--- src/rtl/rom_fetch_unit.sv ---
// ---------------------------------------------------------------------------
// rom_fetch_unit
//   Instruction fetch sequencer for a combinational program ROM. Reads one
//   opcode word plus 0-3 operand words (count = opcode[1:0]) and presents the
//   assembled instruction to the execute stage over a valid/ready handshake.
//   Execute may redirect the program counter at any time with jump.
// ---------------------------------------------------------------------------
module rom_fetch_unit #(
    parameter int              AW       = 16,
    parameter int              DW       = 16,
    parameter logic [AW-1:0]   RESET_PC = '0
) (
    input  logic          clk,
    input  logic          rst_n,
    output logic [AW-1:0] rom_a,
    input  logic [DW-1:0] rom_d,
    output logic [DW-1:0] opcode,
    output logic [DW-1:0] arg0,
    output logic [DW-1:0] arg1,
    output logic [DW-1:0] arg2,
    output logic [1:0]    nargs,
    output logic [AW-1:0] instr_pc,
    output logic          valid,
    input  logic          ready,
    input  logic          jump,
    input  logic [AW-1:0] jump_addr
);

    typedef enum logic [1:0] {
        FETCH_OP  = 2'd0,
        FETCH_ARG = 2'd1,
        PRESENT   = 2'd2
    } state_t;

    state_t        state;
    logic [AW-1:0] pc;
    logic [1:0]    idx;

    // The ROM is addressed straight from the PC register, so neither ready
    // nor jump can reach rom_a combinationally.
    assign rom_a = pc;

    // Fetch sequencer: PC, state, operand index and all instruction outputs.
    always_ff @(posedge clk or negedge rst_n) begin
        if (!rst_n) begin
            // NOTE: every register here, outputs included, gets a reset value so
            // execute never sees stale data from before reset.
            pc       <= RESET_PC;
            state    <= FETCH_OP;
            idx      <= 2'd0;
            valid    <= 1'b0;
            opcode   <= '0;
            arg0     <= '0;
            arg1     <= '0;
            arg2     <= '0;
            nargs    <= 2'd0;
            instr_pc <= '0;
        end else if (jump) begin
            // Redirect wins over everything else this cycle. A handshake that
            // completes on the same edge is still consumed, since valid drops
            // and fetch restarts at the target either way. The presented
            // fields keep their old values; only valid goes low.
            pc    <= jump_addr;
            state <= FETCH_OP;
            idx   <= 2'd0;
            valid <= 1'b0;
        end else begin
            case (state)
                FETCH_OP: begin
                    // NOTE: non-blocking assignments throughout, so every
                    // right-hand side sees the pre-edge register values.
                    opcode   <= rom_d;
                    nargs    <= rom_d[1:0];
                    instr_pc <= pc;
                    arg0     <= '0;
                    arg1     <= '0;
                    arg2     <= '0;
                    pc       <= pc + AW'(1);
                    idx      <= 2'd0;
                    state    <= (rom_d[1:0] == 2'd0) ? PRESENT : FETCH_ARG;
                end
                FETCH_ARG: begin
                    case (idx)
                        2'd0:    arg0 <= rom_d;
                        2'd1:    arg1 <= rom_d;
                        default: arg2 <= rom_d;
                    endcase
                    // PC wraps modulo 2^AW, so operands may straddle the top.
                    pc  <= pc + AW'(1);
                    idx <= idx + 2'd1;
                    if ((idx + 2'd1) == nargs) begin
                        state <= PRESENT;
                    end
                end
                PRESENT: begin
                    // First cycle here raises valid; afterwards hold until
                    // execute accepts. PC already points at the next opcode.
                    if (!valid) begin
                        valid <= 1'b1;
                    end else if (ready) begin
                        valid <= 1'b0;
                        state <= FETCH_OP;
                    end
                end
                // NOTE: the two-bit encoding has one unused value; recover to a
                // clean fetch rather than stalling forever.
                default: begin
                    state <= FETCH_OP;
                    valid <= 1'b0;
                end
            endcase
        end
    end

    // Operand count always mirrors the low opcode bits.
    a_nargs_match : assert property (
        @(posedge clk) disable iff (!rst_n) nargs == opcode[1:0]
    );

    // valid is only ever raised from the presentation state.
    a_valid_in_present : assert property (
        @(posedge clk) disable iff (!rst_n) valid |-> (state == PRESENT)
    );

    // A stalled instruction holds every output and the ROM address.
    a_hold_while_stalled : assert property (
        @(posedge clk) disable iff (!rst_n)
        (valid && !ready && !jump) |=>
            valid && $stable({opcode, arg0, arg1, arg2, nargs, instr_pc, rom_a})
    );

endmodule

--- config.mk ---
export PLATFORM = asap7
export DESIGN_NAME = rom_fetch_unit
export DESIGN_NICKNAME = d
export VERILOG_FILES = /design/src/rtl/rom_fetch_unit.sv
export SDC_FILE = /design/constraint.sdc
export NUM_CORES = 1
export LEC_CHECK = 0
export ABC_CLOCK_PERIOD_IN_PS = 626
export BUFFER_PORTS_ARGS = -buffer_cell BUFx2_ASAP7_75t_R
export CORE_MARGIN = 1
export CORE_UTILIZATION = 58
export CORNER = TC
export CTS_CLUSTER_DIAMETER = 40
export DETAILED_ROUTE_END_ITERATION = 6
export GPL_TIMING_DRIVEN = 0
export PLACE_DENSITY_LB_ADDON = 0.2
export SLEW_MARGIN = 25
export SYNTH_ARGS = -nofsm -noshare
export SYNTH_HDL_FRONTEND = slang
export SYNTH_SLANG_ARGS = --single-unit
--- constraint.sdc ---
# times in ps, capacitances in fF
create_clock -name clk -period 626 [get_ports clk]
set_input_delay 0 -clock clk [delete_from_list [all_inputs] [get_ports clk]]
set_output_delay 0 -clock clk [all_outputs]
set_load 1 [all_outputs]
==> results of run 1 <==
[through the flow]
stage,cells,util
finish,924,0.822
global placement,803,0.739
global route,924,0.822
floorplan,589,-
detailed placement,805,0.744
CTS,921,0.820
[critical path, delay by kind of cell, from the launching register on]
| kind | cells | cell delay [ps] |
|---|---|---|
| flops | 1 | 89 |
| buf+inv | 1 | 20 |
| compound gates | 1 | 25 |
| simple gates | 3 | 147 |
[layer usage]
metal | track usage | up-vias | wire length [µm]
M5 | 0.0418 | 0 | 90
M1 | - | 2187 | -
M7 | 0 | - | 0
M2 | 0.284 | 3200 | 528
M6 | 0 | 0 | 0
M4 | 0.0322 | 112 | 252
M3 | 0.273 | 587 | 889
[state kept, by name (all words and copies together) (netlist names)]
signal    count
opcode       16
valid         1
arg0         16
rom_a        16
arg1         16
state         2
arg2         16
instr_pc     16
idx           2
[cell usage after synthesis (all sizes together)]
cell type	instances	area share
NOR3	1	0.0022
OAI21	8	0.013
AND3	5	0.0061
AND4	17	0.024
AOI211	1	0.0025
XOR2	1	0.0022
OR3	14	0.017
NOR2	1	0.0012
AO21	62	0.076
NAND2	19	0.023
AO31	5	0.016
XNOR2	8	0.018
BUF	31	0.033
AO22	1	0.0018
DFFASRHQN	101	0.54
AOI21	34	0.056
OR5	2	0.0035
INV	102	0.063
AND5	16	0.026
OR2	3	0.0037
TIEHI	1	0.00061
OA21	19	0.027
OR4	5	0.0076
AND2	32	0.039
[cell type report]
class / count / area [µm²]
Sequential cell: 101 / 38.3
Multi-Input combinational cell: 254 / 26.2
Fill cell: 530 / 21.2
Timing Repair Buffer: 240 / 18.0
Inverter: 102 / 4.49
Tie cell: 101 / 4.42
Buffer: 31 / 2.33
Tap cell: 80 / 2.33
Clock buffer: 13 / 1.44
Clock inverter: 2 / 0.204
[cells in the final DEF (no fill, tap or decap), drive strengths merged]
master     Yosys  final
XOR2           1      1
AO31           5      5
NOR2           1      1
NOR3           1      1
XNOR2          8      8
AND2          32     32
OR2            3      3
AND3           5      5
DFFASRHQN    101    101
NAND2         19     19
AOI21         34     34
OR3           14     14
OR4            5      5
OR5            2      2
AOI211         1      1
TIEHI          1    101
AO21          62     62
BUF           31    284
OAI21          8      8
INV          102    104
AO22           1      1
OA21          19     19
AND5          16     16
AND4          17     17
[worst paths after layout]
check	startpoint	end	depth (start not counted)
setup / recovery	rom_a[3]$_DFFE_PN0P_	rom_a[8]$_DFFE_PN0P_	5
hold / removal	rom_d[12]	arg1[12]$_DFFE_PN0P_	5
setup reg to reg	rom_a[3]$_DFFE_PN0P_	rom_a[8]$_DFFE_PN0P_	5
hold reg to reg	arg0[4]$_DFFE_PN0P_	arg0[4]$_DFFE_PN0P_	1
max in group asynchronous	rst_n	rom_a[3]$_DFFE_PN0P_	7
min in group asynchronous	rst_n	instr_pc[12]$_DFFE_PN0P_	6
[kinds of logic (layout without fill, tap and decap cells)]
family,Yosys count,after routing,share of synthesized area
AO/OA/AOI/OAI,130,130,0.192
XOR/XNOR,9,9,0.0206
buffers and inverters,133,388,0.0956
flip-flops,101,101,0.536
other,1,101,0.000613
AND/OR/NAND/NOR,115,115,0.155
[power by group]
| group | leakage [nW] | switching [mW] | internal [mW] |
|---|---|---|---|
| clock | 2.01 | 0.0618 | 0.0431 |
| combinational | 48.1 | 0.146 | 0.137 |
| sequential | 16.7 | 0.0294 | 0.232 |
[what timing repair did]
action / 4_1_cts / 5_1_grt
hold buffers: 101 / 3
endpoints found under the hold margin: 149 / 3
resized for setup: 0 / 0
==> qor.csv, run 1 <==
stage;metric;value;unit
status;outcome;completed;
finish;ANT cells;0;
global_route;largest net degree at the start of global routing;36;
cts;Root Buffer;BUFx4;
setup_path;CP Capture Type;flop;
detailed_routing;First-pass DRT Iterations;3;
die;I/O pins;135;
yosys;Mean Syn Cell Area;0.146;µm²
sta;Relative slew margins;0.543;
cts;post-CTS setup repair buffer count;0;
yosys;Ys Warns;1;
cts;Num CTS Buffers;9;
detailed_routing;drt first-iter violations;170;
setup_path;CP arrival;346;ps
finish;nets@finish;876;
setup_path;Reg2Reg Setup Slack;341;ps
detailed_routing;DRC violations left;0;
die;Die Wd;13.1;µm
yosys;#FFs+latches synth;101;
cts;TritonCTS clock tree;done;
sta;Slew @ Worst Pin;146;ps
die;die footprint;171;µm²
finish;final instance area;97.8;µm²
sta;Hold Vio Cnt, Final;0;
setup_path;CP Max Fanout;6;
finish;Area growth syn-to-layout;36.9;%
hold_path;Hold Crit Class;primary input to flop;
global_route;GRT Util Overall;0.128;
die;num rows;40;
flow_run;Max Cap Violations;0;
yosys;Distinct cells, synth;30;
sta;Hold Slack;3.42;ps
detailed_routing;via count;6086;
pwr;Lkg Pwr;66.8;nW
die;Initial Util;0.600;
sta;Fmax achieved;3.51;GHz
die;Die Ht;13.1;µm
setup_path;Worst Setup Start Kind;flop;
placement;RePlAce Congestion;0.608;
yosys;cell area after synthesis;71.4;µm²
global_route;first-pass GRT wire length;2.79;mm
setup_path;worst-path cell chain;OR4x1 -> OR4x2 -> AND2x2 -> AO22x1 -> BUFx2;
detailed_routing;DR vias/cell;6.59;
global_route;vias in the first global route;5690;
sta;PnR worst setup slack;341;ps
sta;Final Skew;4.49;ps
setup_path;Slowest Stage Delay on Critical Path;89;ps
cts;Clk Latency, worst-skew pair;65;ps
yosys;register area share after synthesis;0.536;
pwr;Worst VDD drop;0.00450;V
detailed_routing;Post-DRT Antenna Nets;0;
pwr;Pwr Total;0.649;mW
die;core area;119;µm²
placement;DP Wirelength;1.25;mm
sta;fin crit period;285;ps
setup_path;slowest CP cell;DFFASRHQNx1;
sta;Max Slew Vio Count;0;
cts;clock slew at reported path FFs;28;ps
sta;fin crit share;0.455;
setup_path;critical path required time;687;ps
cts;Longest Clk Path Bufs;2;
sta;RSZ-0062 raised after global routing;no;
cts;H-tree levels;3;
placement;placed inst area;88.5;µm²
detailed_routing;Routed WL;1.76;mm
yosys;Syn Inst Count;489;
global_route;grt ovf;0;
setup_path;crit path kind;flop to flop;
pwr;Power Density;6640;mW/mm²
placement;Port-buffer cells;134;
placement;DP Worst Slack;355;ps
sta;endpoints failing setup;0;
sta;Setup TNS;0;ps
cts;CTS Sinks;101;
detailed_routing;drt wl/cell;1.91;µm
finish;share of cells above drive strength 1;0.424;
No activity file was read; power rests on OpenSTA's default activity.
==> inputs of run 2 (changes only) <==
- ABC_CLOCK_PERIOD_IN_PS: 626 -> 275
- CORE_UTILIZATION: 58 -> 55
- clock period: 626 -> 275 ps (I/O delays scaled with it)
==> qor.csv, run 2 (same netlist as run 1, synthesis figures left out) <==
stage;metric;value;unit
finish;share of cells above drive strength 1;0.431;
setup_path;reg2reg start;rom_a[0]$_DFFE_PN0P_;
placement;RePlAce Congestion;0.565;
die;Die Ht;13.4;µm
detailed_routing;drt wl/cell;1.84;µm
pwr;Lkg Pwr;67.7;nW
placement;dpl cells;807;
setup_path;CP Capture Type;flop;
cts;Num CTS Buffers;9;
hold_path;min-delay src;rom_d[13];
finish;commonest non-fill, non-tap cell in the layout;BUFx2;
setup_path;crit path kind;flop to flop;
placement;placed inst area;88.6;µm²
setup_path;worst-path cell chain;OR3x2 -> OR5x2 -> OR3x1 -> AO31x2;
pwr;Power Density;15100;mW/mm²
sta;Final Skew;4.50;ps
cts;Longest Clk Path Bufs;2;
finish;Area growth syn-to-layout;38.0;%
sta;fin crit period;269;ps
cts;TritonCTS clock tree;done;
sta;PnR worst setup slack;5.91;ps
die;I/O pins;135;
finish;nets@finish;883;
cts;Clk Latency, worst-skew pair;67;ps
setup_path;Slowest Stage Delay on Critical Path;80;ps
finish;Post-Layout Cell Count;933;
detailed_routing;Post-DRT Antenna Nets;0;
setup_path;CP arrival;332;ps
finish;ANT cells;0;
sta;Slew @ Worst Pin;143;ps
cts;CTS Sinks;101;
global_route;largest net degree at the start of global routing;41;
pwr;Worst VDD drop;0.00659;V
die;Die Wd;13.4;µm
die;Initial Util;0.569;
setup_path;Worst Setup Start Kind;flop;
global_route;vias in the first global route;5506;
die;die footprint;179;µm²
detailed_routing;First-pass DRT Iterations;4;
setup_path;slowest CP cell;DFFASRHQNx1;
status;outcome;completed;
cts;H-tree levels;3;
setup_path;R2R depth;4;
setup_path;CP Max Fanout;7;
sta;Max Slew Vio Count;0;
sta;Hold Vio Cnt, Final;0;
global_route;grt ovf;0;
cts;Root Buffer;BUFx4;
die;core area;126;µm²
detailed_routing;DR vias/cell;6.45;
global_route;GRT Util Overall;0.120;
finish;# fillers;626;
detailed_routing;drt first-iter violations;169;
hold_path;Hold Path Depth;5;
sta;fin crit share;0.978;
flow_run;Max Cap Violations;0;
detailed_routing;Routed WL;1.72;mm
global_route;first-pass GRT wire length;2.73;mm
sta;Fmax achieved;3.72;GHz
placement;Port-buffer cells;134;
placement;DP Worst Slack;5.72;ps
die;num rows;41;
setup_path;Reg-to-Reg End;rom_a[13]$_DFFE_PN0P_;
finish;most frequent cells in the layout;BUFx2 (266), DFFASRHQNx1 (101), TIEHIx1 (101);
finish;final instance area;98.5;µm²
hold_path;hold endpoint;arg1[13]$_DFFE_PN0P_;
detailed_routing;via count;6022;
placement;DP Wirelength;1.24;mm
setup_path;Reg2Reg Setup Slack;6;ps
detailed_routing;DRC violations left;0;
sta;endpoints failing setup;0;
sta;Relative slew margins;0.554;
setup_path;critical path required time;338;ps
hold_path;Hold Crit Class;primary input to flop;
cts;clock slew at reported path FFs;28;ps
## run 2: per-layer routing
layer	vias up	wire (µm)	global-route usage
M1	2202	-	-
M7	-	0	0
M3	530	842	0.238
M2	3198	565	0.272
M6	0	0	0
M5	0	79	0.0461
M4	92	231	0.0350
## run 2: critical path, delay by kind of cell, from the launching register on
| kind | cells | cell delay, ps |
|---|---|---|
| flops | 1 | 80 |
| simple gates | 3 | 163 |
| compound gates | 1 | 22 |
## run 2: timing repair
action / CTS / global route
cloned: 0 / 0
endpoints found under the setup margin: 10 / 6
hold buffers: 108 / 0
gates resized for setup: 2 / 1
setup buffers: 0 / 3
endpoints found under the hold margin: 184 / 0
## run 2: worst max-delay path by stage
| stage | start | to | depth (start not counted) |
|---|---|---|---|
| 5_1_grt | rom_a[0]$_DFFE_PN0P_ | rom_a[13]$_DFFE_PN0P_ | 4 |
| 2_1_floorplan | rom_a[0]$_DFFE_PN0P_ | rom_a[14]$_DFFE_PN0P_ | 4 |
| 4_1_cts | state[0]$_DFFE_PN0P_ | arg0[11]$_DFFE_PN0P_ | 8 |
| 6_report | rom_a[0]$_DFFE_PN0P_ | rom_a[13]$_DFFE_PN0P_ | 4 |
| 3_3_place_gp | idx[0]$_DFFE_PN0P_ | arg1[10]$_DFFE_PN0P_ | 5 |
| 3_5_place_dp | idx[0]$_DFFE_PN0P_ | arg1[7]$_DFFE_PN0P_ | 5 |
## run 2: stage by stage
stage	util	setup TNS (ps)	hold WS [ps]	power (mW)
4_1_cts	0.783	0	0.892	1.48
2_1_floorplan	-	0	-21.2	0.988
5_1_grt	0.785	-1.58	0.0186	1.54
6_report	0.785	0	3.60	1.49
3_3_place_gp	0.700	0	24.9	1.19
3_5_place_dp	0.706	0	15.3	1.20
## run 2: area by class of cell
| type | count | area (µm²) | share of cell area |
|---|---|---|---|
| sequential | 101 | 38.3 | 0.389 |
| multi-input combinational | 254 | 26.3 | 0.267 |
| timing repair buffer | 247 | 18.6 | 0.189 |
| inverter | 102 | 4.49 | 0.0456 |
| tie | 101 | 4.42 | 0.0448 |
| tap | 82 | 2.39 | 0.0243 |
| buffer | 31 | 2.35 | 0.0238 |
| clock buffer | 11 | 1.33 | 0.0135 |
| clock inverter | 4 | 0.365 | 0.00370 |
## run 2: power breakdown
part / internal, mW / switching (mW)
registers: 0.529 / 0.0649
clock network: 0.0973 / 0.145
logic: 0.317 / 0.333
total: 0.944 / 0.543
==> inputs of run 3 (changes only) <==
- SETUP_SLACK_MARGIN: not set -> 15.0
==> qor.csv, run 3 (same netlist as run 1, synthesis figures left out) <==
stage;metric;value;unit
finish;# fillers;612;
die;num rows;41;
pwr;Lkg Pwr;68.3;nW
setup_path;Reg-to-Reg End;rom_a[14]$_DFFE_PN0P_;
finish;final instance area;98.9;µm²
sta;fin crit share;0.938;
finish;area of the multi-input gates;26.3;µm²
cts;Longest Clk Path Bufs;2;
pwr;Power Density;15000;mW/mm²
setup_path;Reg2Reg Setup Slack;17;ps
cts;CTS Sinks;101;
sta;Max Slew Vio Count;0;
finish;Area growth syn-to-layout;38.6;%
die;Initial Util;0.569;
setup_path;CP Capture Type;flop;
sta;Hold Vio Cnt, Final;0;
sta;RSZ-0062 raised after global routing;yes;
pwr;Worst VDD drop;0.00639;V
hold_path;hold endpoint;rom_a[8]$_DFFE_PN0P_;
die;Die Wd;13.4;µm
cts;Clk Latency, worst-skew pair;66;ps
placement;Port-buffer cells;134;
sta;Hold Slack;3.41;ps
detailed_routing;Post-DRT Antenna Nets;0;
sta;Final Skew;4.48;ps
setup_path;CP arrival;321;ps
finish;ANT cells;0;
setup_path;crit path kind;flop to flop;
sta;endpoints failing setup;0;
detailed_routing;drt first-iter violations;172;
cts;clock slew at reported path FFs;29;ps
detailed_routing;DRC violations left;0;
placement;RePlAce Congestion;0.565;
cts;Num CTS Buffers;9;
setup_path;R2R depth;4;
finish;nets@finish;887;
die;core area;126;µm²
cts;Root Buffer;BUFx4;
placement;DP Wirelength;1.24;mm
finish;share of cells above drive strength 1;0.435;
global_route;grt ovf;0;
hold_path;Hold Crit Class;primary input to flop;
detailed_routing;drt wl/cell;1.88;µm
cts;TritonCTS clock tree;done;
flow_run;Max Cap Violations;0;
placement;placed inst area;88.6;µm²
setup_path;Worst Setup Start Kind;flop;
setup_path;critical path required time;338;ps
global_route;GRT Util Overall;0.123;
finish;most frequent cells in the layout;BUFx2 (263), DFFASRHQNx1 (101), TIEHIx1 (101);
sta;Setup TNS;0;ps
sta;Relative slew margins;0.559;
sta;fin crit period;258;ps
global_route;first-pass GRT wire length;2.80;mm
detailed_routing;First-pass DRT Iterations;4;
die;Die Ht;13.4;µm
detailed_routing;via count;6020;
die;die footprint;179;µm²
hold_path;min-delay src;jump_addr[8];
detailed_routing;Routed WL;1.76;mm
cts;H-tree levels;3;
status;outcome;completed;
sta;Slew @ Worst Pin;141;ps
setup_path;CP Max Fanout;5;
sta;Fmax achieved;3.88;GHz
finish;commonest non-fill, non-tap cell in the layout;BUFx2;
setup_path;reg2reg start;rom_a[4]$_DFFE_PN0P_;
finish;Seq. cell area;38.3;µm²
detailed_routing;DR vias/cell;6.42;
global_route;vias in the first global route;5600;
global_route;largest net degree at the start of global routing;41;
hold_path;Hold Path Depth;5;
die;I/O pins;135;
run 3: area by class of cell:
class / instances / share of cell area
tap: 82 / 0.0242
tie: 101 / 0.0447
clock inverter: 4 / 0.00368
multi-input combinational: 254 / 0.266
clock buffer: 11 / 0.0134
buffer: 31 / 0.0240
sequential: 101 / 0.387
timing repair buffer: 251 / 0.191
inverter: 102 / 0.0457
run 3: routing by layer:
| layer | vias to the layer above | track usage | wire length (µm) |
|---|---|---|---|
| M7 | - | 0 | 0 |
| M6 | 0 | 0 | 0 |
| M5 | 0 | 0.0466 | 84 |
| M4 | 98 | 0.0363 | 225 |
| M3 | 527 | 0.247 | 870 |
| M2 | 3185 | 0.275 | 580 |
| M1 | 2210 | - | - |
run 3: through the flow:
| step | utilization | cells | worst slack, ps | total power [mW] |
|---|---|---|---|---|
| after global placement | 0.700 | 805 | 8.82 | 1.19 |
| after detailed placement | 0.706 | 807 | 5.72 | 1.20 |
| after floorplan | - | 589 | 23.2 | 0.988 |
| after global routing | 0.788 | 937 | 11.7 | 1.53 |
| final | 0.788 | 937 | 17.0 | 1.48 |
| after CTS | 0.785 | 934 | 15.0 | 1.47 |
run 3: how the worst max path moves through the flow:
| stage | endpoint | slack, ps | start |
|---|---|---|---|
| after floorplan | rom_a[14]$_DFFE_PN0P_ | 23 | rom_a[0]$_DFFE_PN0P_ |
| after global placement | arg1[10]$_DFFE_PN0P_ | 9 | idx[0]$_DFFE_PN0P_ |
| after detailed placement | arg1[7]$_DFFE_PN0P_ | 6 | idx[0]$_DFFE_PN0P_ |
| after CTS | arg1[10]$_DFFE_PN0P_ | 15 | idx[0]$_DFFE_PN0P_ |
| after global routing | rom_a[13]$_DFFE_PN0P_ | 12 | rom_a[2]$_DFFE_PN0P_ |
| final | rom_a[14]$_DFFE_PN0P_ | 17 | rom_a[4]$_DFFE_PN0P_ |
run 3: what timing repair did:
item                                   CTS  global route
resized for setup                        2             5
endpoints found under the hold margin  184             0
pin swaps                                0             4
setup endpoints to repair               15            27
hold buffers                           107             0
setup buffers                            5             3
run 3: power breakdown:
part	internal [mW]	total (mW)	switching, mW
Clock	0.0973	0.243	0.146
Combinational	0.311	0.647	0.336
Sequential	0.529	0.591	0.0621
run 3: critical path, cell delays in order (launching register included):
cell and delay, ps:
DFFASRHQNx1 79, OR4x1 52, OR5x2 65, OR3x1 36, AO31x2 22
